Note: the PDK is modified. The flow below ran on IHP SG13G2 with a modified .lib file, in which the cells' delays, pin capacitances and power were randomly rescaled. The results are therefore not those of the original IHP SG13G2. The other PDK files (.lef, .gds, wire RC) are unchanged.

--- src/rtl/countdown_timer_controller.sv ---
// Countdown timer: prescaled down-counter with IDLE/RUN/PAUSE/EXPIRED control and a registered done pulse.
// Define COUNTDOWN_AUTO_RELOAD_EN to reload from the preset after the terminal tick instead of expiring.
module countdown_timer_controller #(
  parameter int WIDTH    = 16,
  parameter int TICK_DIV = 1
) (
  input  logic             clk,
  input  logic             reset_n,
  input  logic             start,
  input  logic             stop,
  input  logic             clear,
  input  logic             load,
  input  logic [WIDTH-1:0] load_value,
  output logic [WIDTH-1:0] count,
  output logic             running,
  output logic             expired,
  output logic             done
);

  localparam logic [1:0] IDLE    = 2'd0;
  localparam logic [1:0] RUN     = 2'd1;
  localparam logic [1:0] PAUSE   = 2'd2;
  localparam logic [1:0] EXPIRED = 2'd3;

  localparam int PW = (TICK_DIV > 1) ? $clog2(TICK_DIV) : 1;
  localparam logic [PW-1:0] TICK_LAST = PW'(TICK_DIV - 1);

  logic [1:0]       state, state_d;
  logic [WIDTH-1:0] count_d;
  logic [WIDTH-1:0] reload, reload_d;
  logic [PW-1:0]    presc, presc_d;
  logic             done_d;
  logic             tick;

  assign tick    = (presc == TICK_LAST);
  assign running = (state == RUN);
  assign expired = (state == EXPIRED);

  always_comb begin
    state_d  = state;
    count_d  = count;
    reload_d = reload;
    presc_d  = presc;
    done_d   = 1'b0;
    case (state)
      IDLE: begin
        presc_d = '0;
        if (clear) begin
          count_d = '0;
        end else if (load) begin
          count_d  = load_value;
          reload_d = load_value;
        end else if (start && (count != '0)) begin
          state_d = RUN;
        end
      end
      RUN: begin
        if (clear) begin
          state_d = IDLE;
          count_d = '0;
          presc_d = '0;
        end else if (stop) begin
          // prescaler phase is held so a resume continues mid-period
          state_d = PAUSE;
        end else begin
          presc_d = tick ? '0 : presc + 1'b1;
          if (tick) begin
            if (count > WIDTH'(1)) begin
              count_d = count - 1'b1;
            end else if (count == WIDTH'(1)) begin
              count_d = '0;
              done_d  = 1'b1;
`ifndef COUNTDOWN_AUTO_RELOAD_EN
              state_d = EXPIRED;
`endif
            end
`ifdef COUNTDOWN_AUTO_RELOAD_EN
            else begin
              count_d = reload;
            end
`endif
          end
        end
      end
      PAUSE: begin
        if (clear) begin
          state_d = IDLE;
          count_d = '0;
          presc_d = '0;
        end else if (start) begin
          state_d = RUN;
        end
      end
      default: begin
        presc_d = '0;
        if (clear) begin
          state_d = IDLE;
          count_d = '0;
        end else if (load) begin
          state_d  = IDLE;
          count_d  = load_value;
          reload_d = load_value;
        end
      end
    endcase
  end

  always_ff @(posedge clk or negedge reset_n) begin
    if (!reset_n) begin
      state  <= IDLE;
      count  <= '0;
      reload <= '0;
      presc  <= '0;
      done   <= 1'b0;
    end else begin
      state  <= state_d;
      count  <= count_d;
      reload <= reload_d;
      presc  <= presc_d;
      done   <= done_d;
    end
  end

endmodule
--- config.mk ---
export PLATFORM = ihp-sg13g2
export DESIGN_NAME = countdown_timer_controller
export DESIGN_NICKNAME = d
export VERILOG_FILES = /design/src/rtl/countdown_timer_controller.sv
export SDC_FILE = /design/constraint.sdc
export NUM_CORES = 1
export LEC_CHECK = 0
export BUFFER_PORTS_ARGS = -buffer_cell sg13g2_buf_2
export CORE_MARGIN = 18
export CORE_UTILIZATION = 45
export CTS_BUF_LIST = sg13g2_buf_8 sg13g2_buf_16
export CTS_CLUSTER_SIZE = 7
export DETAILED_ROUTE_END_ITERATION = 6
export LIB_FILES = /design/modified/sg13g2_stdcell_typ_1p20V_25C.lib
export PLACE_DENSITY = 0.69
export SYNTH_ARGS = -nofsm -noshare
export SYNTH_HDL_FRONTEND = slang
export SYNTH_SLANG_ARGS = --single-unit
--- constraint.sdc ---
create_clock -name clk -period 1.91 [get_ports clk]
set_clock_uncertainty 0.05 [all_clocks]
set_input_delay 0.2865 -clock clk [delete_from_list [all_inputs] [get_ports clk]]
set_output_delay 0.2865 -clock clk [all_outputs]
set_load 0.02 [all_outputs]
--- ihp-sg13g2_excerpts/config.mk ---
# From ihp-sg13g2/config.mk (excerpt)
# The design's config.mk overrides what is set with ?=.
export DONT_USE_CELLS += \
sg13g2_lgcp_1 \
sg13g2_sighold \
sg13g2_slgcp_1 \
sg13g2_dfrbp_2
export IO_PLACER_V ?= Metal2
export IO_PLACER_H ?= Metal3
export MIN_ROUTING_LAYER    ?= Metal2
export MAX_ROUTING_LAYER    ?= Metal5
--- ihp-sg13g2_excerpts/tech.lef ---
# From ihp-sg13g2/lef/sg13g2_tech.lef (excerpt)
LAYER Metal2
  TYPE ROUTING ;
  DIRECTION VERTICAL ;
  PITCH 0.48 ;
  WIDTH 0.20 ;
END Metal2
LAYER Metal3
  TYPE ROUTING ;
  DIRECTION HORIZONTAL ;
  PITCH 0.42 ;
  WIDTH 0.20 ;
END Metal3
LAYER Metal4
  TYPE ROUTING ;
  DIRECTION VERTICAL ;
  PITCH 0.48 ;
  WIDTH 0.20 ;
END Metal4
LAYER Metal5
  TYPE ROUTING ;
  DIRECTION HORIZONTAL ;
  PITCH 0.42 ;
  WIDTH 0.20 ;
END Metal5
# From ihp-sg13g2/lef/sg13g2_stdcell.lef (excerpt)
SITE CoreSite
  CLASS CORE ;
  SIZE 0.48 BY 3.78 ;
END CoreSite
--- ihp-sg13g2_excerpts/setRC.tcl ---
# From ihp-sg13g2/setRC.tcl (excerpt)
# kohm/um and pF/um, for estimates until the routed wires are extracted.
set_layer_rc -layer Metal2 -resistance 2.53519E-03 -capacitance 1.69121E-04
set_layer_rc -layer Metal3 -resistance 1.54329E-03 -capacitance 1.82832E-04
set_layer_rc -layer Metal4 -resistance 6.31424E-04 -capacitance 1.66454E-04
set_layer_rc -layer Metal5 -resistance 6.84051E-04 -capacitance 8.57431E-05
set_wire_rc -signal -resistance 2.07259E-03 -capacitance 1.73072E-04
set_wire_rc -clock -resistance 2.48603E-03 -capacitance 1.44812E-04
--- ihp-sg13g2_excerpts/modified/cells.lib ---
/* Modified .lib (not the original IHP SG13G2 values) */
/* An excerpt, not the whole library; the values are the modified ones that the flow read. Cells:
   for some kinds of gate, the type with the most instances after synthesis (run 1). Some cells of
   the worst setup path after layout (run 1) are included. Some of that path's arcs have their delay
   table, with only the index points near the path's slews and loads. Where several tables fit an
   arc's edges, the slowest sets its delay; tables that set no delay on this path are left out.
   Further tables are examples, with their first few index points only. Other cells, attributes and
   tables are omitted. */
/* /design/modified/sg13g2_stdcell_typ_1p20V_25C.lib (modified) */
library (sg13g2_stdcell_typ_1p20V_25C) {
  delay_model : table_lookup;
  capacitive_load_unit (1,pf);
  leakage_power_unit : "1pW";
  time_unit : "1ns";
  voltage_unit : "1V";
  input_threshold_pct_fall : 50;
  input_threshold_pct_rise : 50;
  nom_voltage : 1.2;
  output_threshold_pct_fall : 50;
  output_threshold_pct_rise : 50;
  slew_lower_threshold_pct_fall : 20;
  slew_lower_threshold_pct_rise : 20;
  slew_upper_threshold_pct_fall : 80;
  slew_upper_threshold_pct_rise : 80;
  power_lut_template (POWER_7x7ds1) {
    variable_1 : input_transition_time;
    variable_2 : total_output_net_capacitance;
  }
  lu_table_template (TIMING_DELAY_7x7ds1) {
    variable_1 : input_net_transition;
    variable_2 : total_output_net_capacitance;
  }
  power_lut_template (passive_POWER_7x1ds1) {
    variable_1 : input_transition_time;
  }
  cell (sg13g2_a21o_1) {
    area : 12.7008;
    cell_leakage_power : 151.964;
    pin (X) {
      direction : "output";
      function : "((A1*A2)+B1)";
      timing () {
        related_pin : "A2";
        timing_sense : positive_unate;
        timing_type : combinational;
        when : "!B1";
        cell_rise (TIMING_DELAY_7x7ds1) {
          index_1 ("0.0186, 0.0966, 0.174, 0.3294");
          index_2 ("0.001, 0.0234");
          values ( \
            "0.0855378, 0.156831", \
            "0.11909, 0.190811", \
            "0.143593, 0.21642", \
            "0.180558, 0.255374" \
          );
        }
      }
      internal_power () {
        related_pin : "B1";
        rise_power (POWER_7x7ds1) {
          index_1 ("0.0186, 0.0966");
          index_2 ("0.001, 0.0234");
          values ( \
            "0.00675532, 0.00720511", \
            "0.0063705, 0.00675223" \
          );
        }
      }
    }
    pin (A1) {
      direction : "input";
      capacitance : 0.00250017;
    }
    pin (A2) {
      direction : "input";
      capacitance : 0.00258275;
    }
    pin (B1) {
      direction : "input";
      capacitance : 0.0024211;
    }
  }
  cell (sg13g2_and3_1) {
    area : 12.7008;
    cell_leakage_power : 111.463;
    pin (X) {
      direction : "output";
      function : "(A*B*C)";
      timing () {
        related_pin : "A";
        timing_sense : positive_unate;
        timing_type : combinational;
        cell_rise (TIMING_DELAY_7x7ds1) {
          index_1 ("0.0186, 0.0966");
          index_2 ("0.001, 0.0234, 0.039");
          values ( \
            "0.111476, 0.20523, 0.259744", \
            "0.150908, 0.245294, 0.300166" \
          );
        }
      }
    }
    pin (A) {
      direction : "input";
      capacitance : 0.00299215;
    }
    pin (B) {
      direction : "input";
      capacitance : 0.002967;
    }
    pin (C) {
      direction : "input";
      capacitance : 0.00297653;
    }
  }
  cell (sg13g2_buf_1) {
    area : 7.2576;
    cell_leakage_power : 115.833;
    pin (X) {
      direction : "output";
      function : "A";
      timing () {
        related_pin : "A";
        timing_sense : positive_unate;
        timing_type : combinational;
        cell_rise (TIMING_DELAY_7x7ds1) {
          index_1 ("0.174, 0.3294, 0.6408");
          index_2 ("0.0234, 0.039, 0.0648");
          values ( \
            "0.186149, 0.233634, 0.312044", \
            "0.220947, 0.268343, 0.346399", \
            "0.271419, 0.318408, 0.396364" \
          );
        }
      }
    }
    pin (A) {
      direction : "input";
      capacitance : 0.00196915;
    }
  }
  cell (sg13g2_dfrbpq_1) {
    area : 48.9888;
    cell_leakage_power : 551.357;
    pin (Q) {
      direction : "output";
      function : "IQ";
      timing () {
        related_pin : "CLK";
        timing_sense : non_unate;
        timing_type : rising_edge;
        cell_rise (TIMING_DELAY_7x7ds1) {
          index_1 ("0.0186, 0.0966");
          index_2 ("0.001, 0.0234, 0.039");
          values ( \
            "0.114108, 0.161736, 0.193357", \
            "0.141535, 0.189582, 0.221288" \
          );
        }
      }
    }
    pin (CLK) {
      direction : "input";
      capacitance : 0.00362828;
      internal_power () {
        rise_power (passive_POWER_7x1ds1) {
          index_1 ("0.0186, 0.0966, 0.174");
          values ( \
            "0.0169016, 0.0163106, 0.016351" \
          );
        }
      }
    }
    pin (D) {
      direction : "input";
      capacitance : 0.0018597;
    }
    pin (RESET_B) {
      direction : "input";
      capacitance : 0.00666352;
    }
    ff (IQ,IQN) {
      clear : "RESET_B'";
      clocked_on : "CLK";
      next_state : "D";
    }
  }
  cell (sg13g2_inv_1) {
    area : 5.4432;
    cell_leakage_power : 41.5821;
    pin (Y) {
      direction : "output";
      function : "!(A)";
      timing () {
        related_pin : "A";
        timing_sense : negative_unate;
        timing_type : combinational;
        cell_rise (TIMING_DELAY_7x7ds1) {
          index_1 ("0.0186, 0.0966");
          index_2 ("0.001, 0.0234");
          values ( \
            "0.0238551, 0.0984804", \
            "0.0462067, 0.14776" \
          );
        }
      }
    }
    pin (A) {
      direction : "input";
      capacitance : 0.00295347;
    }
  }
  cell (sg13g2_mux2_1) {
    area : 18.144;
    cell_leakage_power : 295.607;
    pin (X) {
      direction : "output";
      function : "(!S*A0)+(S*A1)";
      timing () {
        related_pin : "A0";
        timing_sense : positive_unate;
        timing_type : combinational;
        cell_rise (TIMING_DELAY_7x7ds1) {
          index_1 ("0.0186, 0.0966");
          index_2 ("0.001, 0.0234, 0.039");
          values ( \
            "0.0832059, 0.157582, 0.204333", \
            "0.120608, 0.195335, 0.242187" \
          );
        }
      }
    }
    pin (A0) {
      direction : "input";
      capacitance : 0.00350349;
    }
    pin (A1) {
      direction : "input";
      capacitance : 0.00363461;
    }
    pin (S) {
      direction : "input";
      capacitance : 0.00636339;
    }
  }
  cell (sg13g2_nand2_1) {
    area : 7.2576;
    cell_leakage_power : 73.9335;
    pin (Y) {
      direction : "output";
      function : "!(A*B)";
      internal_power () {
        related_pin : "B";
        rise_power (POWER_7x7ds1) {
          index_1 ("0.0186, 0.0966");
          index_2 ("0.001, 0.0234");
          values ( \
            "0.00316495, 0.00340433", \
            "0.00291743, 0.00318346" \
          );
        }
      }
    }
    pin (A) {
      direction : "input";
      capacitance : 0.00372285;
    }
    pin (B) {
      direction : "input";
      capacitance : 0.00384177;
    }
  }
  cell (sg13g2_nand3_1) {
    area : 9.072;
    pin (Y) {
      direction : "output";
      function : "!(A*B*C)";
      timing () {
        related_pin : "A";
        timing_sense : negative_unate;
        timing_type : combinational;
        cell_fall (TIMING_DELAY_7x7ds1) {
          index_1 ("0.0966, 0.174, 0.3294");
          index_2 ("0.001, 0.0234, 0.039");
          values ( \
            "0.0527597, 0.164982, 0.236112", \
            "0.0650812, 0.19177, 0.264308", \
            "0.082191, 0.236517, 0.316254" \
          );
        }
      }
    }
    pin (A) {
      direction : "input";
      capacitance : 0.0037149;
    }
    pin (B) {
      direction : "input";
      capacitance : 0.00388224;
    }
    pin (C) {
      direction : "input";
      capacitance : 0.00384313;
    }
  }
  cell (sg13g2_nor2_1) {
    area : 7.2576;
    cell_leakage_power : 66.3388;
    pin (Y) {
      direction : "output";
      function : "!(A+B)";
    }
    pin (A) {
      direction : "input";
      capacitance : 0.00307109;
    }
    pin (B) {
      direction : "input";
      capacitance : 0.00294825;
    }
  }
  cell (sg13g2_nor2b_1) {
    area : 9.072;
    pin (Y) {
      direction : "output";
      function : "!(A+!B_N)";
      timing () {
        related_pin : "B_N";
        timing_sense : positive_unate;
        timing_type : combinational;
        cell_rise (TIMING_DELAY_7x7ds1) {
          index_1 ("0.0186, 0.0966, 0.174, 0.3294");
          index_2 ("0.001, 0.0234, 0.039");
          values ( \
            "0.0948956, 0.268223, 0.386752", \
            "0.139166, 0.31282, 0.431714", \
            "0.167625, 0.341518, 0.460368", \
            "0.208111, 0.383055, 0.502182" \
          );
        }
      }
    }
    pin (A) {
      direction : "input";
      capacitance : 0.00295271;
    }
    pin (B_N) {
      direction : "input";
      capacitance : 0.00228859;
    }
  }
  cell (sg13g2_o21ai_1) {
    area : 9.072;
    cell_leakage_power : 84.8488;
    pin (Y) {
      direction : "output";
      function : "!((A1+A2)*B1)";
      timing () {
        related_pin : "B1";
        timing_sense : negative_unate;
        timing_type : combinational;
        when : "(!A1 * A2)";
        cell_rise (TIMING_DELAY_7x7ds1) {
          index_1 ("0.0186, 0.0966");
          index_2 ("0.001, 0.0234");
          values ( \
            "0.0285703, 0.113211", \
            "0.0544913, 0.160509" \
          );
        }
      }
    }
    pin (A1) {
      direction : "input";
      capacitance : 0.00293325;
    }
    pin (A2) {
      direction : "input";
      capacitance : 0.00290632;
    }
    pin (B1) {
      direction : "input";
      capacitance : 0.00279238;
    }
  }
  cell (sg13g2_or4_1) {
    area : 14.5152;
    cell_leakage_power : 163.824;
    pin (X) {
      direction : "output";
      function : "(A+B+C+D)";
      timing () {
        related_pin : "A";
        timing_sense : positive_unate;
        timing_type : combinational;
        cell_rise (TIMING_DELAY_7x7ds1) {
          index_1 ("0.0186, 0.0966, 0.174");
          index_2 ("0.001, 0.0234, 0.039");
          values ( \
            "0.071603, 0.145422, 0.192259", \
            "0.117268, 0.190925, 0.237777", \
            "0.148823, 0.223789, 0.270471" \
          );
        }
      }
    }
    pin (A) {
      direction : "input";
      capacitance : 0.0024067;
    }
    pin (B) {
      direction : "input";
      capacitance : 0.00232235;
    }
    pin (C) {
      direction : "input";
      capacitance : 0.00229188;
    }
    pin (D) {
      direction : "input";
      capacitance : 0.00221553;
    }
  }
  cell (sg13g2_xnor2_1) {
    area : 14.5152;
    cell_leakage_power : 255.145;
    pin (Y) {
      direction : "output";
      function : "!(A^B)";
      timing () {
        related_pin : "A";
        timing_sense : non_unate;
        timing_type : combinational;
        cell_rise (TIMING_DELAY_7x7ds1) {
          index_1 ("0.0186, 0.0966, 0.174");
          index_2 ("0.001, 0.0234, 0.039");
          values ( \
            "0.0484125, 0.165909, 0.245949", \
            "0.0729246, 0.194539, 0.274902", \
            "0.088152, 0.219267, 0.300324" \
          );
        }
      }
    }
    pin (A) {
      direction : "input";
      capacitance : 0.00624019;
    }
    pin (B) {
      direction : "input";
      capacitance : 0.00564802;
    }
  }
}
(results with the modified .lib)
# Word level (Yosys, flattened, before mapping)
# Cells that the tools add are included.
classes:
  magnitude_cmp: 1
  n_eq_ne: 15
  add_sub_neg: 2
  reduce_logical: 8
  muxes: 33
op_table:
  columns: ["operator", "count"]
  rows:
  - ["2-to-1 mux 16 bit", 8]
  - ["one-hot mux 16 bit (2 select lines)", 1]
  - ["2-to-1 mux 2 bit", 12]
  - ["== test 16 x 1 -> 1 bit, second input constant", 1]
  - ["> comparator 16 x 1 -> 1 bit, second input constant", 1]
  - ["nonzero test 16 bit", 1]
  - ["subtractor 16 x 1 -> 16 bit, second input constant", 1]
  - ["2-to-1 mux 1 bit", 10]
  - ["!= test 3 bit, second input constant", 3]
  - ["!= test 2 bit, second input constant", 4]
  - ["!= test 4 bit, second input constant", 2]
  - ["AND reduction 8 bit", 1]
  - ["one-hot mux 2 bit (3 select lines)", 1]
  - ["AND reduction 5 bit", 1]
  - ["nonzero test 5 bit", 1]
  - ["== test 2 bit, second input constant", 2]
  - ["!= test 4 x 2 -> 1 bit, second input constant", 1]
  - ["!= test 4 x 3 -> 1 bit, second input constant", 1]
  - ["nonzero test 3 bit", 1]
  - ["== test 2 x 1 -> 1 bit, second input constant", 1]
  - ["logical NOT 2 bit", 1]
  - ["one-hot mux 1 bit (2 select lines)", 1]
  - ["AND reduction 2 bit", 1]
  - ["adder 1 bit, second input constant", 1]
  - ["logical AND 1 bit", 1]
totals:
  reg_bits: 20
  word_cells: 63

# Depth between registers and ports, before layout
# Gate-level depths: netlist (run 1).
logic_depth:
  ltp_word: 7
  ltp_mapped: 9
  depth_no_buf: 5

# Least setup slack after synthesis (run 1)
# OpenSTA, ideal clock, no wires.
synth_path:
  path_kind: "register -> register"
  start: "register count[3]"
  end: "register count[10]"
  n_path_buf: 3
  path_stages_with_launch: 9
  required_time_ns: 1.773
  setup_time_ns: 0.087
  t_arrival_ns: 1.391
  synth_period_minus_slack_ns: 1.529
  slack_ns: 0.381
  cell_sequence: "dfrbpq_1 > nor4_2 > and4_1 > buf_8 > a21o_2 > buf_8 > buf_16 > a22oi_1 > a21o_1"
synth_via:
  elab_chain_len: 6
  word_cells_on_any_way: 10
  cone_classes: "add/sub: 1; order compare: 1; eq/ne: 2; mux: 5; reduce/logical: 1"
synth_rtl:
  columns: ["element", "line", "text"]
  rows:
  - ["start, declared", "14", "output logic [WIDTH-1:0] count,"]
  - ["start signal, assigned", "117", "count <= count_d;"]
  - ["subtractor 16 x 1 -> 16 bit / > comparator 16 x 1 -> 1 bit (equally long branches)", "69, 68", null]
  - ["2-to-1 mux 16 bit", "68", "if (count > WIDTH'(1)) begin"]
  - ["2-to-1 mux 16 bit", "67", "if (tick) begin"]
  - ["2-to-1 mux 16 bit", "62", "end else if (stop) begin"]
  - ["2-to-1 mux 16 bit", "58", "if (clear) begin"]
  - ["one-hot mux 16 bit (2 select lines)", "45", "case (state)"]
# Parallel ways exist; a longest one is shown, timed or not. The select of a mux whose other input is x is not followed.
# A chain may end at the register's enable or synchronous reset.

# Worst setup path in the final report (run 1)
layout_path:
  start: "register state[0]"
  end: "register count[9]"
layout_via:
  elab_chain_len: 3
  word_cells_on_any_way: 9
  cone_classes: "eq/ne: 6; mux: 1; reduce/logical: 2"
layout_rtl:
  columns: ["element", "line", "text"]
  rows:
  - ["start, declared", "28", "logic [1:0] state, state_d;"]
  - ["start signal, assigned", "116", "state <= state_d;"]
  - ["== test 2 x 1 -> 1 bit / == test 2 bit (equally long branches)", null, null]
  - ["!= test 4 x 2 -> 1 bit (no source line), or another cell as far along", null, null]
  - ["AND reduction 5 bit (no source line)", null, null]
# Parallel ways exist; a longest one is shown, timed or not.

# Use of the excerpt's cells after synthesis (run 1)
synth_cell_usage:
  columns: ["cell", "count", "area_um2"]
  rows:
  - ["nand2_1", 20, 145.2]
  - ["dfrbpq_1", 19, 930.8]
  - ["nand3_1", 17, 154.2]
  - ["a21o_1", 16, 203.2]
  - ["o21ai_1", 16, 145.2]
  - ["nor2_1", 8, 58.1]
  - ["buf_1", 7, 50.8]
  - ["inv_1", 6, 32.7]
  - ["nor2b_1", 4, 36.3]
  - ["mux2_1", 2, 36.3]
  - ["and3_1", 2, 25.4]
  - ["or4_1", 1, 14.5]
  - ["xnor2_1", 1, 14.5]
  - ["types not in the excerpt (20)", 66, 852.2]
  - ["all cells", 185, 2699.2]

# Worst setup path after layout (run 1), arc by arc
# With extracted wires. A load is pins plus wire; the timer also models wire resistance, so a delay can differ from the table's value at that load.
layout_launch:
  path_kind: "register -> register"
  launch_clock_arrival_ns: 0.1511
layout_path_arcs:
  columns: ["cell", "arc", "edges", "input_wire_delay_ns", "input_transition_ns", "fanout", "output_load_pF", "arc_delay_ns"]
  rows:
  - ["dfrbpq_1", "CLK->Q", "rise->rise", 0.0000, 0.0294, 5, 0.0208, 0.1600]
  - ["nor2b_1", "B_N->Y", "rise->rise", 0.0001, 0.0669, 5, 0.0202, 0.2711]
  - ["nor2b_1", "B_N->Y", "rise->rise", 0.0002, 0.2423, 8, 0.0310, 0.4173]
  - ["buf_1", "A->X", "rise->rise", 0.0004, 0.3511, 8, 0.0441, 0.2864]
  - ["nand3_1", "A->Y", "rise->fall", 0.0008, 0.2024, 1, 0.0071, 0.1041]
  - ["o21ai_1", "B1->Y", "fall->rise", 0.0001, 0.0813, 1, 0.0052, 0.0685]
  - ["a21o_1", "A2->X", "rise->rise", 0.0001, 0.1096, 1, 0.0035, 0.1312]
layout_path_end:
  t_arrival_ns: 1.5914
  required_time_ns: 1.9276
  slack_ns: 0.3362

(results with the modified .lib)
==> results of run 1 <==
-- metrics by stage --
stage                     setup WS, ns  area [um^2]  power (mW)  hold WS (ns)
after floorplan                  0.381         2700        1.32         0.247
after global placement           0.421         2980        1.44         0.217
after detailed placement         0.377         2980        1.44         0.220
after CTS                        0.360         3110        1.76         0.228
after global routing             0.182         3110        1.83         0.236
final                            0.336         3110        1.75         0.222
-- logic make-up (layout without fill, tap and decap cells) --
group | after synthesis | count (layout)
XOR/XNOR | 1 | 1
AND/OR/NAND/NOR | 86 | 86
multiplexers | 2 | 2
flip-flops | 19 | 19
buffers and inverters | 22 | 74
AO/OA/AOI/OAI | 55 | 55
-- routing by layer --
metal / routed length [um] / vias up / global-route usage [%]
Metal2: 3060 / 693 / 17.6
Metal3: 2560 / 72 / 10.3
Metal5: 22 / - / 0
Metal1: - / 806 / -
Metal4: 301 / 2 / 0.265
-- registers in the layout, summed over array words and instances, names as in the netlist --
register / count
done: 1
count: 16
state: 2
-- worst min-delay path by stage --
stage,cells past startpoint,end
4_1_cts,1,count[12]
2_1_floorplan,1,count[12]
5_1_grt,1,count[12]
6_report,1,count[12]
3_3_place_gp,1,count[12]
3_5_place_dp,1,count[12]
-- cell type report --
class / instances / area [um^2] / share of cell area, %
Clock buffer: 5 / 118 / 3.79
Clock inverter: 1 / 5.44 / 0.175
Inverter: 6 / 32.7 / 1.05
Multi-Input combinational cell: 144 / 1500 / 48.2
Sequential cell: 19 / 931 / 29.9
Timing Repair Buffer: 62 / 523 / 16.8
-- power groups by stage --
stage	sequential (mW)	combinational, mW	clock [mW]
after global placement	1.01	0.430	0
after global routing	1.01	0.478	0.339
after CTS	1.00	0.435	0.322
after detailed placement	1.01	0.432	0
after floorplan	1.02	0.298	0
final	1.00	0.436	0.316
-- layout by cell type, fill, tap and decap left out --
| cell | count |
|---|---|
| sg13g2_o21ai_1 | 16 |
| sg13g2_nor4_1 | 3 |
| sg13g2_a21o_2 | 1 |
| sg13g2_nor3_1 | 3 |
| sg13g2_nor2b_1 | 4 |
| sg13g2_dfrbpq_1 | 19 |
| sg13g2_or4_1 | 1 |
| sg13g2_nor2_1 | 8 |
| sg13g2_a22oi_1 | 16 |
| sg13g2_a21oi_1 | 3 |
| sg13g2_inv_1 | 7 |
| sg13g2_nor4_2 | 2 |
| sg13g2_or2_1 | 1 |
| sg13g2_buf_1 | 22 |
| sg13g2_a21o_1 | 16 |
| sg13g2_and2_1 | 2 |
| sg13g2_a221oi_1 | 2 |
| sg13g2_buf_8 | 5 |
| sg13g2_nand3_1 | 17 |
| sg13g2_nand2_1 | 20 |
| sg13g2_nand3b_1 | 7 |
| sg13g2_xnor2_1 | 1 |
| sg13g2_nand4_1 | 10 |
| sg13g2_and3_1 | 2 |
| sg13g2_or3_1 | 1 |
| sg13g2_mux2_1 | 2 |
| sg13g2_a21oi_2 | 1 |
| sg13g2_nor3_2 | 2 |
| sg13g2_nand2b_1 | 2 |
| sg13g2_buf_2 | 40 |
| sg13g2_and4_1 | 1 |
==> flow_results.org, run 1 <==
** Critical path
- Setup crit start kind :: flop
- Number of cells on the critical path :: 6
- The worst setup path is of the flop to flop kind.
- Most repeated library cell on the critical path :: sg13g2_nor2b_1
- Top Family by Delay on Critical Path :: simple AND/OR/NAND/NOR gates
- Critical Path End :: count[9]
- Crit-path slowest cell :: sg13g2_nor2b_1
- Worst Reg-to-Reg Cells :: 6
- Critical-path cell list :: nor2b_1 > nor2b_1 > buf_1 > nand3_1 > o21ai_1 > a21o_1
- Crit-path max cell delay :: 0.42 ns
- At the worst endpoint, the arrival time is 1.59 ns.
- End of the worst register-to-register path :: count[9]
- The worst setup path is captured at a flop.
- The startpoint identified for the worst register-to-register timing path is state[0].
- Beginning of the critical path :: state[0]
- The setup check on the worst reg-to-reg path leaves a slack of 0.34 ns.
- Buf/Inv on CP :: 1
- At the worst endpoint, the required time is 1.93 ns.
- Along the worst path, the maximum fanout reaches 8.

** Min path
- Hold Crit Class :: flop to flop
- Start point of the worst hold path :: count[12]

** Final layout
- Finished Core Util :: 53.5%
- In the final layout, the share of cells above drive strength 1 is 21.5%.
- Final-stage net count :: 260
- After filler insertion, the fill cell instance count of the layout stands at 356.
- Filler-free cell count of the finished design :: 237
- 0 antenna diodes ended up in the layout.
- Compared with the post-synthesis result, the final layout area differs by 15.1%.

** Pwr
- Pleak :: 149 nW
- Clk network pwr share :: 18.0%
- Design internal power :: 1.34 mW
- Sequential group share of total power :: 57.1%
- Switching power of the nets :: 413 uW
- In this run switching power makes up 23.5% of total power.
- IR analysis of the VDD net gives a maximum drop of 4240 uV.
- Cell area power density :: 564 nW/um^2
- Combinational fraction of design power :: 24.9%

** Synth
- The number of nets handed over by synthesis was 207.
- Most used flip-flop cell after synthesis :: sg13g2_dfrbpq_1
- Ranked by total cell area, the synthesized netlist is headed by sg13g2_dfrbpq_1, sg13g2_a21o_1, sg13g2_a22oi_1.
- Number of cells produced by synthesis :: 185
- Cell area after synthesis :: 2700 um^2
- Synthesized-area fraction occupied by ao, oa, aoi and oai cells :: 22.5%
- Multiplexer area fraction after synthesis :: 1.34%
- Of the total synthesized cell area, the portion taken by XOR and XNOR cells is 0.538%.
- Count of yosys warnings during synthesis :: 1
- Netlist cell types :: 33
- By area, the combinational part of the netlist is dominated by simple AND/OR/NAND/NOR gates.
- Synth Area per Inst :: 14.6 um^2
- Area fraction in and, or, nand and nor cells after synthesis :: 31.1%
- Top cell types by occurrence after synthesis :: sg13g2_nand2_1, sg13g2_dfrbpq_1, sg13g2_nand3_1
- The synthesized design spends more area on one cell type than any other, namely sg13g2_dfrbpq_1.
- Sequential share of the synthesized area :: 34.5%
- In the post-synthesis netlist, the cell with the most instances is sg13g2_nand2_1.
- Yosys top cell area share :: 34.5%
- Yosys reg bits :: 19

** Clock network
- Inserted Clock Buffers :: 5
- In this run the post-CTS setup repair buffer count came out at 0.
- After clock tree synthesis, the clock-pin slew on the worst setup and hold paths is 0.03 ns.
- In this run the number of H-tree levels came out at 2.
- At the later pin of the worst-skew pair, clock insertion delay measures 0.15 ns.
- Post-cts repair resize count :: 0
- Deepest clock path buffer count :: 2
- In this run the clock root is driven by a sg13g2_buf_8.
- In this run, post-CTS hold repair placed 0 buffers.
- Clock net sink count :: 19
- TritonCTS built the clock tree.

** Timing
- Sum Neg Setup Slack :: 0 ns
- Headroom to the max-slew limit came out at 84.8%.
- Fin crit share :: 82.4%
- For the pin with the worst max-slew slack, the measured transition is 0.381 ns.
- Timing would allow up to 0.635 GHz.
- Final Slew Violations :: 0
- The number of max-fanout violations in the final report was 0.
- Final worst path period need :: 1.57 ns
- RSZ-0062 raised after global routing :: no
- The number of hold violations in the final report came to 0.
- Final setup viols :: 0

** Run status
- Status :: finished clean

** Job
- Total of max-cap violations :: 0

** Global route
- Number of global-route vias before repair :: 1601
- Entering global routing, the biggest net connects 9 pins.
- The number of antenna violations at the first check in global routing was 0.
- Summed over all layers, the global routing overflow is 0.
- Wire length of the first global-routing pass :: 9780 um
- GRT Overall Usage :: 6.81%

** Route
- In the routed design, unresolved DRC markers number 0.
- Via count :: 1573
- In this run the remaining antenna-violating nets after routing total 0.
- In this run, the number of DRC markers left after iteration 0 of detailed routing was 99.
- Detailed Routing Iterations Pass 1 :: 4
- WL/cell :: 25.1 um
- In the routed layout, each cell is associated on average with a via count of 6.64.
- Sum of routed wire length over all layers :: 5940 um

** Floorplanning
- Chip width :: 113 um
- Core outline area :: 5810 um^2
- Number of placement rows :: 20
- Overall die area :: 12900 um^2
- # IOs :: 41
- The initial utilization of the core area, before any placement, comes to 46.5%.
- Across the placement rows, the number of tap cells is 0.
- Die H :: 113 um

** Placement
- In this run the tool buffered the top-level ports with 40 buffer cells.
- Global placer's final weighted congestion :: 0.494
- Once detailed placement completed, the half-perimeter wirelength came to 4670 um.
- Cell count after placement :: 231
Power figures use the tool's default switching activity.
==> inputs of run 2 (changes only) <==
- PLACE_DENSITY: 0.69 -> 0.71
- clock period: 1.91 -> 1.4 ns (I/O delays scaled with it)
(results with the modified .lib)
==> run 2 against run 1 <==
Non-clock buffer count grew 13. Power grew 39%. Cell count grew 6.3%. Register-to-register slack lost 0.24 ns. Design area grew 4.5%. Largest cell class unchanged. Largest power group unchanged.
==> flow_results.org, run 2 (synthesis results as in run 1) <==
** Final layout
- Final-stage net count :: 273 (was 260)
- The most frequent standard cell in the layout excluding fill and tap cells is sg13g2_buf_2 (unchanged).
- Synthesis-to-layout area growth :: 20.3% (was 15.1%)
- Finished Core Util :: 55.9% (was 53.5%)
- The fraction of layout instances using a drive strength above 1 was 25.8% (was 21.5%).
- The number of flip-flops under the largest register name was 16 (unchanged).
- Diodes inserted :: 0 (unchanged)
- The largest register by flop count is count (unchanged).
- Top library cells by usage in the layout, fill and taps aside :: sg13g2_buf_2, sg13g2_buf_1, sg13g2_nand2_1 (unchanged)
- Largest registers ranked by flip-flop count :: count x16, state x2, done x1 (unchanged)

** Global route
- Antenna violations before repair :: 0 (unchanged)
- Final global-route overflow total :: 0 (unchanged)
- GRT Overall Usage :: 6.79% (was 6.81%)
- The pin count of the biggest net entering global routing is 9 (unchanged).
- The first-pass GRT wire length is 9790 um (was 9780 um).
- Number of global-route vias before repair :: 1655 (was 1601)

** Critical path
- Crit-path slowest cell :: sg13g2_nor4_2 (was sg13g2_nor2b_1)
- Critical-path cell list: nor4_2 > buf_1 > and3_1 > nand3_1 > a221oi_1 > mux2_1 (was nor2b_1 > nor2b_1 > buf_1 > nand3_1 > o21ai_1 > a21o_1).
- Crit-path max cell delay :: 0.23 ns (was 0.42 ns)
- WS Path Type :: flop to flop (unchanged)
- WP data arrival :: 1.32 ns (was 1.59 ns)
- The nature of the critical path startpoint is a flop (unchanged).
- Data required time of the critical path :: 1.42 ns (was 1.93 ns)
- The element type at the critical path end is a flop (unchanged).
- The critical-path maximum fanout is 3 (was 8).

** Clock network
- Clock tree from TritonCTS :: built (unchanged)
- The number of clock buffers inserted by TritonCTS came to 5 (unchanged).
- Deepest clock path buffer count :: 2 (unchanged)
- Clock-pin slew reported for the worst setup and hold paths after clock tree synthesis :: 0.03 ns (about the same)
- The insertion delay to the later sink of the worst-skew pair was 0.15 ns (about the same).
- The hold-fix buffer count after cts is 0 (unchanged).
- Root buffer cell :: sg13g2_buf_8 (unchanged)
- Total number of H-tree levels :: 2 (unchanged)
- Clock net sink count :: 19 (unchanged)

** Timing
- The setup violation total in the final timing report is 0 (unchanged).
- The final critical path time including I/O delays and setup was 1.30 ns (was 1.57 ns).
- The normalized max-slew margin came to 88.8% (was 84.8%).
- Slew of the pin with the lowest slew margin :: 0.282 ns (was 0.381 ns)
- Count of final hold-check violations :: 0 (unchanged)
- The worst hold-check slack came to 0.220 ns (was 0.222 ns).
- Peak clock frequency supported by timing :: 0.770 GHz (was 0.635 GHz)
- The worst-case setup margin in the final layout is 0.101 ns (was 0.336 ns).
- The number of slew-limit violations in the final report came to 0 (unchanged).
- Fin crit share :: 92.8% (was 82.4%)
- RSZ-0062 raised after global routing :: no (unchanged)
- Number of max-fanout violations in the final report :: 0 (unchanged)

** Pwr
- Cell area power density :: 752 nW/um^2 (was 564 nW/um^2)
- Pleak :: 144 nW (was 149 nW)
- The total power was 2.44 mW (was 1.75 mW).
- Worst IR drop on VDD :: 5270 uV (was 4240 uV)

** Route
- The average via count per standard cell came to 6.35 (was 6.64).
- The average routed wire per standard cell is 23.3 um (was 25.1 um).
- Detailed Routing Iterations Pass 1 :: 4 (unchanged)
- The length of routed wiring on Metal2 is 3050 um (was 3060 um).
- First-iteration detailed-routing DRC count :: 124 (was 99)
- The count of vias placed by the detailed router is 1600 (was 1573).
- The total wire length after detailed routing is 5880 um (was 5940 um).
- The length of routed Metal3 wiring came to 2570 um (was 2560 um).
- The Metal4 wire length was 259 um (was 301 um).
- Count of unresolved DRC violations after routing :: 0 (unchanged)
- The number of nets with antenna violations after routing is 0 (unchanged).

** Run status
- Status: finished clean (unchanged).

** Placement
- Post-DP HPWL :: 4750 um (was 4670 um)
- Count of buffers from port buffering :: 40 (unchanged)
- The pre-CTS setup slack was 0.0557 ns (was 0.377 ns).
- The routability congestion estimate was 0.500 (was 0.494).

** Floorplanning
- # IOs :: 41 (unchanged)
- Effective utilization at floorplan :: 46.5% (unchanged)
- The area enclosed by the die boundary was 12900 um^2 (unchanged).
- Tapcells inserted :: 0 (unchanged)
- Chip width :: 113 um (unchanged)
- The placeable core region was 5810 um^2 (unchanged).
- The floorplan row count was 20 (unchanged).
- The vertical die dimension was 113 um (unchanged).

** Job
- Total of max-cap violations :: 0 (unchanged)

** Min path
- The type of the tightest min-delay check is input port to async pin (was flop to flop).
run 2: changes by cell type in the layout (fill, tap and decap cells not counted), moves of 3 or more:
| cell | delta |
|---|---|
| sg13g2_dfrbpq_1 | -3 |
| sg13g2_dfrbpq_2 | +3 |
| sg13g2_buf_1 | +4 |
| sg13g2_buf_2 | +8 |
run 2: critical path, delay by kind of cell (launching register included):
family / cells / cell delay, ns
and+or+nand+nor: 3 / 0.50
muxes: 1 / 0.21
DFF: 1 / 0.14
buffers and inverters: 1 / 0.13
AOI/OAI and AO/OA: 1 / 0.19
run 2: cell type report:
cell class	instances	area (um^2)
clock buffer	5	118
sequential	19	936
fill	347	2560
clock inverter	3	16.3
inverter	6	32.7
multi-input combinational	144	1510
timing repair buffer	75	639
run 2: timing repair:
action | 4_1_cts | 5_1_grt
endpoints found under the setup margin | 0 | 15
setup buffers | 0 | 4
gates resized for setup | 0 | 4
run 2: worst paths after layout:
kind / from / to / slack (ns) / depth (start not counted)
max in group asynchronous: reset_n / count[0] / 0.76 / 2
hold reg to reg: count[6] / count[6] / 0.22 / 1
setup reg to reg: count[12] / state[1] / 0.10 / 6
hold / removal: reset_n / count[8] / 0.22 / 1
setup / recovery: count[12] / state[1] / 0.10 / 6
min in group clk: count[6] / count[6] / 0.22 / 1
run 2: power by group:
part	internal, mW	switching [mW]
sequential	1.30	0.0652
clock	0.281	0.161
combinational	0.289	0.348
total	1.87	0.574
run 2: through the flow:
step | cells | instance area (um^2) | setup TNS [ns]
5_1_grt | 252 | 3250 | 0
4_1_cts | 248 | 3210 | 0
3_3_place_gp | 240 | 3070 | 0
2_1_floorplan | 185 | 2710 | -0.754
3_5_place_dp | 240 | 3070 | 0
6_report | 252 | 3250 | 0
run 2: routing by layer:
metal | share of wire [%] | track usage, % | vias to the layer above
Metal3 | 44 | 10.5 | 51
Metal1 | - | - | 834
Metal2 | 52 | 17.5 | 715
Metal5 | 0 | 0 | -
Metal4 | 4.4 | 0 | 0
==> inputs of run 3 (changes only) <==
- ABC_AREA: not set -> 1
- SKIP_CTS_REPAIR_TIMING: not set -> 1
(results with the modified .lib)
==> run 3 against run 2 <==
Routed wire length shrank 16%. Critical path depth is 7 higher. First-iteration DRC count fell by 69%. Largest cell class unchanged.
==> flow_results.org, run 3 <==
** Run status
- Status: finished clean (unchanged).

** Route
- The number of nets with antenna violations after routing came to 0 (unchanged).
- The total wire length after detailed routing was 4960 um (was 5880 um).
- The average routed wire per standard cell was 17.8 um (was 23.3 um).
- Detailed Routing Iterations Pass 1 :: 4 (unchanged)
- The count of routing violations after the opening detailed-route iteration is 38 (was 124).
- Via-to-Cell Ratio :: 4.93 (was 6.35)
- The detailed-route DRC error count came to 0 (unchanged).
- Via count :: 1370 (was 1600)

** Floorplanning
- The initial cell density of the core is 46.6% (was 46.5%).
- The area enclosed by the die boundary was 13000 um^2 (was 12900 um^2).
- The floorplan row count was 20 (unchanged).
- Tapcells inserted :: 0 (unchanged)
- The top-level port count was 41 (unchanged).
- Die H :: 114 um (was 113 um)
- The placeable core region came to 5880 um^2 (was 5810 um^2).
- Chip width :: 114 um (was 113 um)

** Synth
- Top cell types by occurrence after synthesis: sg13g2_nand2_1, sg13g2_nand2_2, sg13g2_dfrbpq_1 (was sg13g2_nand2_1, sg13g2_dfrbpq_1, sg13g2_nand3_1).
- The mux contribution to synthesized area came to 0% (was 1.34%).
- The average size of a mapped cell is 12.4 um^2 (was 14.6 um^2).
- The unique cell type count in the Yosys netlist was 21 (was 33).
- Cell area after synthesis :: 2740 um^2 (was 2700 um^2)
- Area fraction in and, or, nand and nor cells after synthesis :: 52.3% (was 31.1%)
- Count of yosys warnings during synthesis :: 1 (unchanged)
- Number of cells produced by synthesis :: 220 (was 185)
- Synthesized-area fraction occupied by ao, oa, aoi and oai cells :: 1.99% (was 22.5%)
- Yosys top cell area share :: 34.0% (was 34.5%)
- The number of synthesized register bits came to 19 (unchanged).
- The cell with the most instances after synthesis is sg13g2_nand2_1 (unchanged).
- Net count after synthesis :: 242 (was 207)
- Biggest area contributors in the synthesized netlist :: sg13g2_dfrbpq_1, sg13g2_nand2_1, sg13g2_nand2_2 (was sg13g2_dfrbpq_1, sg13g2_a21o_1, sg13g2_a22oi_1)
- The fraction of the yosys area taken by sequential cells is 34.0% (was 34.5%).
- The post-synthesis xor/xnor area fraction came to 2.65% (was 0.538%).
- Most used flip-flop cell after synthesis :: sg13g2_dfrbpq_1 (unchanged)
- The library cell occupying the most area in the post-synthesis netlist was sg13g2_dfrbpq_1 (unchanged).
- Main combinational cell family by area after synthesis :: simple AND/OR/NAND/NOR gates (unchanged)

** Timing
- Sum Neg Setup Slack :: 0 ns (unchanged)
- Slew of the pin with the lowest slew margin :: 0.312 ns (was 0.282 ns)
- Worst max-slew margin expressed relative to the limit :: 87.6% (was 88.8%)
- Final setup viols :: 0 (unchanged)
- Setup slack after layout :: 0.136 ns (was 0.101 ns)
- Worst hold slack after final layout :: 0.175 ns (was 0.220 ns)
- Final Slew Violations :: 0 (unchanged)
- Final worst path period need :: 1.26 ns (was 1.30 ns)
- The number of max-fanout violations in the final report is 0 (unchanged).
- Peak clock frequency supported by timing :: 0.791 GHz (was 0.770 GHz)
- The share of the clock period used by the worst path came to 90.3% (was 92.8%).
- The number of hold violations in the final report came to 0 (unchanged).

** Job
- Total of max-cap violations :: 0 (unchanged)

** Clock network
- Clock-pin slew reported for the worst setup and hold paths after clock tree synthesis :: 0.03 ns (about the same)
- Clock tree from TritonCTS :: built (unchanged)
- Root buffer cell :: sg13g2_buf_8 (unchanged)
- The maximum level of the CTS H-tree is 2 (unchanged).
- Deepest clock path buffer count :: 2 (unchanged)
- The insertion delay to the later sink of the worst-skew pair is 0.15 ns (about the same).
- Inserted Clock Buffers :: 5 (unchanged)
- Clock net sink count :: 19 (unchanged)

** Critical path
- Critical-path maximum fanout :: 8 (was 3)
- Top Family by Delay on Critical Path :: simple AND/OR/NAND/NOR gates (unchanged)
- Data required time of the critical path :: 1.42 ns (about the same)
- The cell with the biggest individual delay on the critical path is sg13g2_dfrbpq_1 (was sg13g2_nor4_2).
- Critical-path cell list :: nor2_1 > nand2_1 > inv_1 > nand3_1 > inv_2 > nand2_2 > nand2b_2 > nand2_2 > nand2b_2 > inv_8 > buf_2 > nand2_1 > nand2_1 (was nor4_2 > buf_1 > and3_1 > nand3_1 > a221oi_1 > mux2_1)
- The worst endpoint data arrival time is 1.28 ns (was 1.32 ns).
- WS Path Type :: flop to flop (unchanged)
- The element type at the critical path end is a flop (unchanged).
- Most repeated library cell on the critical path :: sg13g2_nand2_1
- The buffers plus inverters on the worst setup path came to 4 (was 1).
- Setup crit start kind :: flop (unchanged)
- The largest stage delay on the critical path is 0.16 ns (was 0.23 ns).

** Final layout
- Diodes inserted :: 0 (unchanged)
- The layout filler cell count came to 356 (was 347).
- The count of placed standard cells in the final layout, fillers left out came to 278 (was 252).
- The area overhead of the layout relative to synthesis came to 18.8% (was 20.3%).
- Largest registers ranked by flip-flop count :: count x16, state x2, done x1 (unchanged)
- The largest register by flop count was count (unchanged).
- The total number of nets in the final design is 301 (was 273).
- Flip-flop count of the largest register after layout :: 16 (unchanged)
- The core occupancy in the finished layout came to 55.3% (was 55.9%).
- Share of post-route cells with drive strength above 1 :: 37.4% (was 25.8%)
- Commonest non-fill, non-tap cell in the layout :: sg13g2_nand2_1 (was sg13g2_buf_2)
- Top library cells by usage in the layout, fill and taps aside :: sg13g2_nand2_1, sg13g2_buf_2, sg13g2_nand2_2 (was sg13g2_buf_2, sg13g2_buf_1, sg13g2_nand2_1)
- Final standard cell area without fillers :: 3250 um^2 (about the same)

** Pwr
- Pleak :: 148 nW (was 144 nW)
- The total power is 4.24 mW (was 2.44 mW).
- The maximum VDD drop was 17800 uV (was 5270 uV).
- The total power density per cell area came to 1300 nW/um^2 (was 752 nW/um^2).

** Placement
- The cell area after placement is 3120 um^2 (was 3070 um^2).
- The routability congestion estimate is 0.490 (was 0.500).
- Post-DP HPWL :: 4130 um (was 4750 um)
- Setup Slack @ Placement :: 0.135 ns (was 0.0557 ns)
- Count of buffers from port buffering :: 40 (unchanged)
- Cell count after placement :: 271 (was 240)

** Global route
- Largest net degree at the start of global routing :: 9 (unchanged)
- Wire length of the first global-routing pass :: 8050 um (was 9790 um)
- GRT Overall Usage :: 5.62% (was 6.79%)
- The number of antenna violations at the first check in global routing came to 0 (unchanged).
- The overall overflow remaining after global route came to 0 (unchanged).
- The via count of the first global-routing pass came to 1419 (was 1655).

** Min path
- Hold Crit Class :: flop to flop (was input port to async pin)
-- run 3: cell count changes in the layout (fill, tap and decap cells not counted), moves of 4 or more --
cell,delta
sg13g2_a21o_1,-16
sg13g2_xnor2_1,+4
sg13g2_nand2b_1,+6
sg13g2_nand4_1,-7
sg13g2_nand2_1,+67
sg13g2_buf_1,-15
sg13g2_a22oi_1,-16
sg13g2_nor2_2,+4
sg13g2_nand3_1,-9
sg13g2_inv_1,+8
sg13g2_o21ai_1,-13
sg13g2_nand2_2,+41
-- run 3: kinds of logic after synthesis --
family | Yosys count
AO/OA/AOI/OAI | 6
flip-flops | 19
AND/OR/NAND/NOR | 164
buffers and inverters | 26
XOR/XNOR | 5
-- run 3: worst paths after layout --
path	startpoint	end	slack [ns]	depth (start not counted)
max	count[8]	count[6]	0.14	13
min	count[2]	count[2]	0.18	2
max reg2reg	count[8]	count[6]	0.14	13
min reg2reg	count[2]	count[2]	0.18	2
max in group asynchronous	reset_n	count[0]	0.71	2
min in group asynchronous	reset_n	count[10]	0.22	1
-- run 3: power breakdown --
part | internal [mW] | switching (mW)
Clock | 0.274 | 0.151
Combinational | 0.891 | 1.08
Sequential | 1.63 | 0.208
Total | 2.80 | 1.44
-- run 3: cell type report --
class	count	area, um^2	area share (%)
clock inverters	1	5.44	0.167
repair buffers	56	488	15.0
multi-input cells	175	1560	48.0
flip-flops and latches	19	931	28.6
inverters	22	149	4.57
clock buffers	5	118	3.63
-- run 3: worst reg2reg max path: cells and delay by family, from the launching register on --
family	cells	stage delay, ns
flip-flops	1	0.16
buffers and inverters	4	0.38
AND/OR/NAND/NOR	9	0.59
-- run 3: layer usage --
metal	GRT usage [%]	wire [um]	vias up
Metal5	0	0	-
Metal4	0	57	0
Metal3	9.21	2160	10
Metal2	13.8	2740	562
Metal1	-	-	798
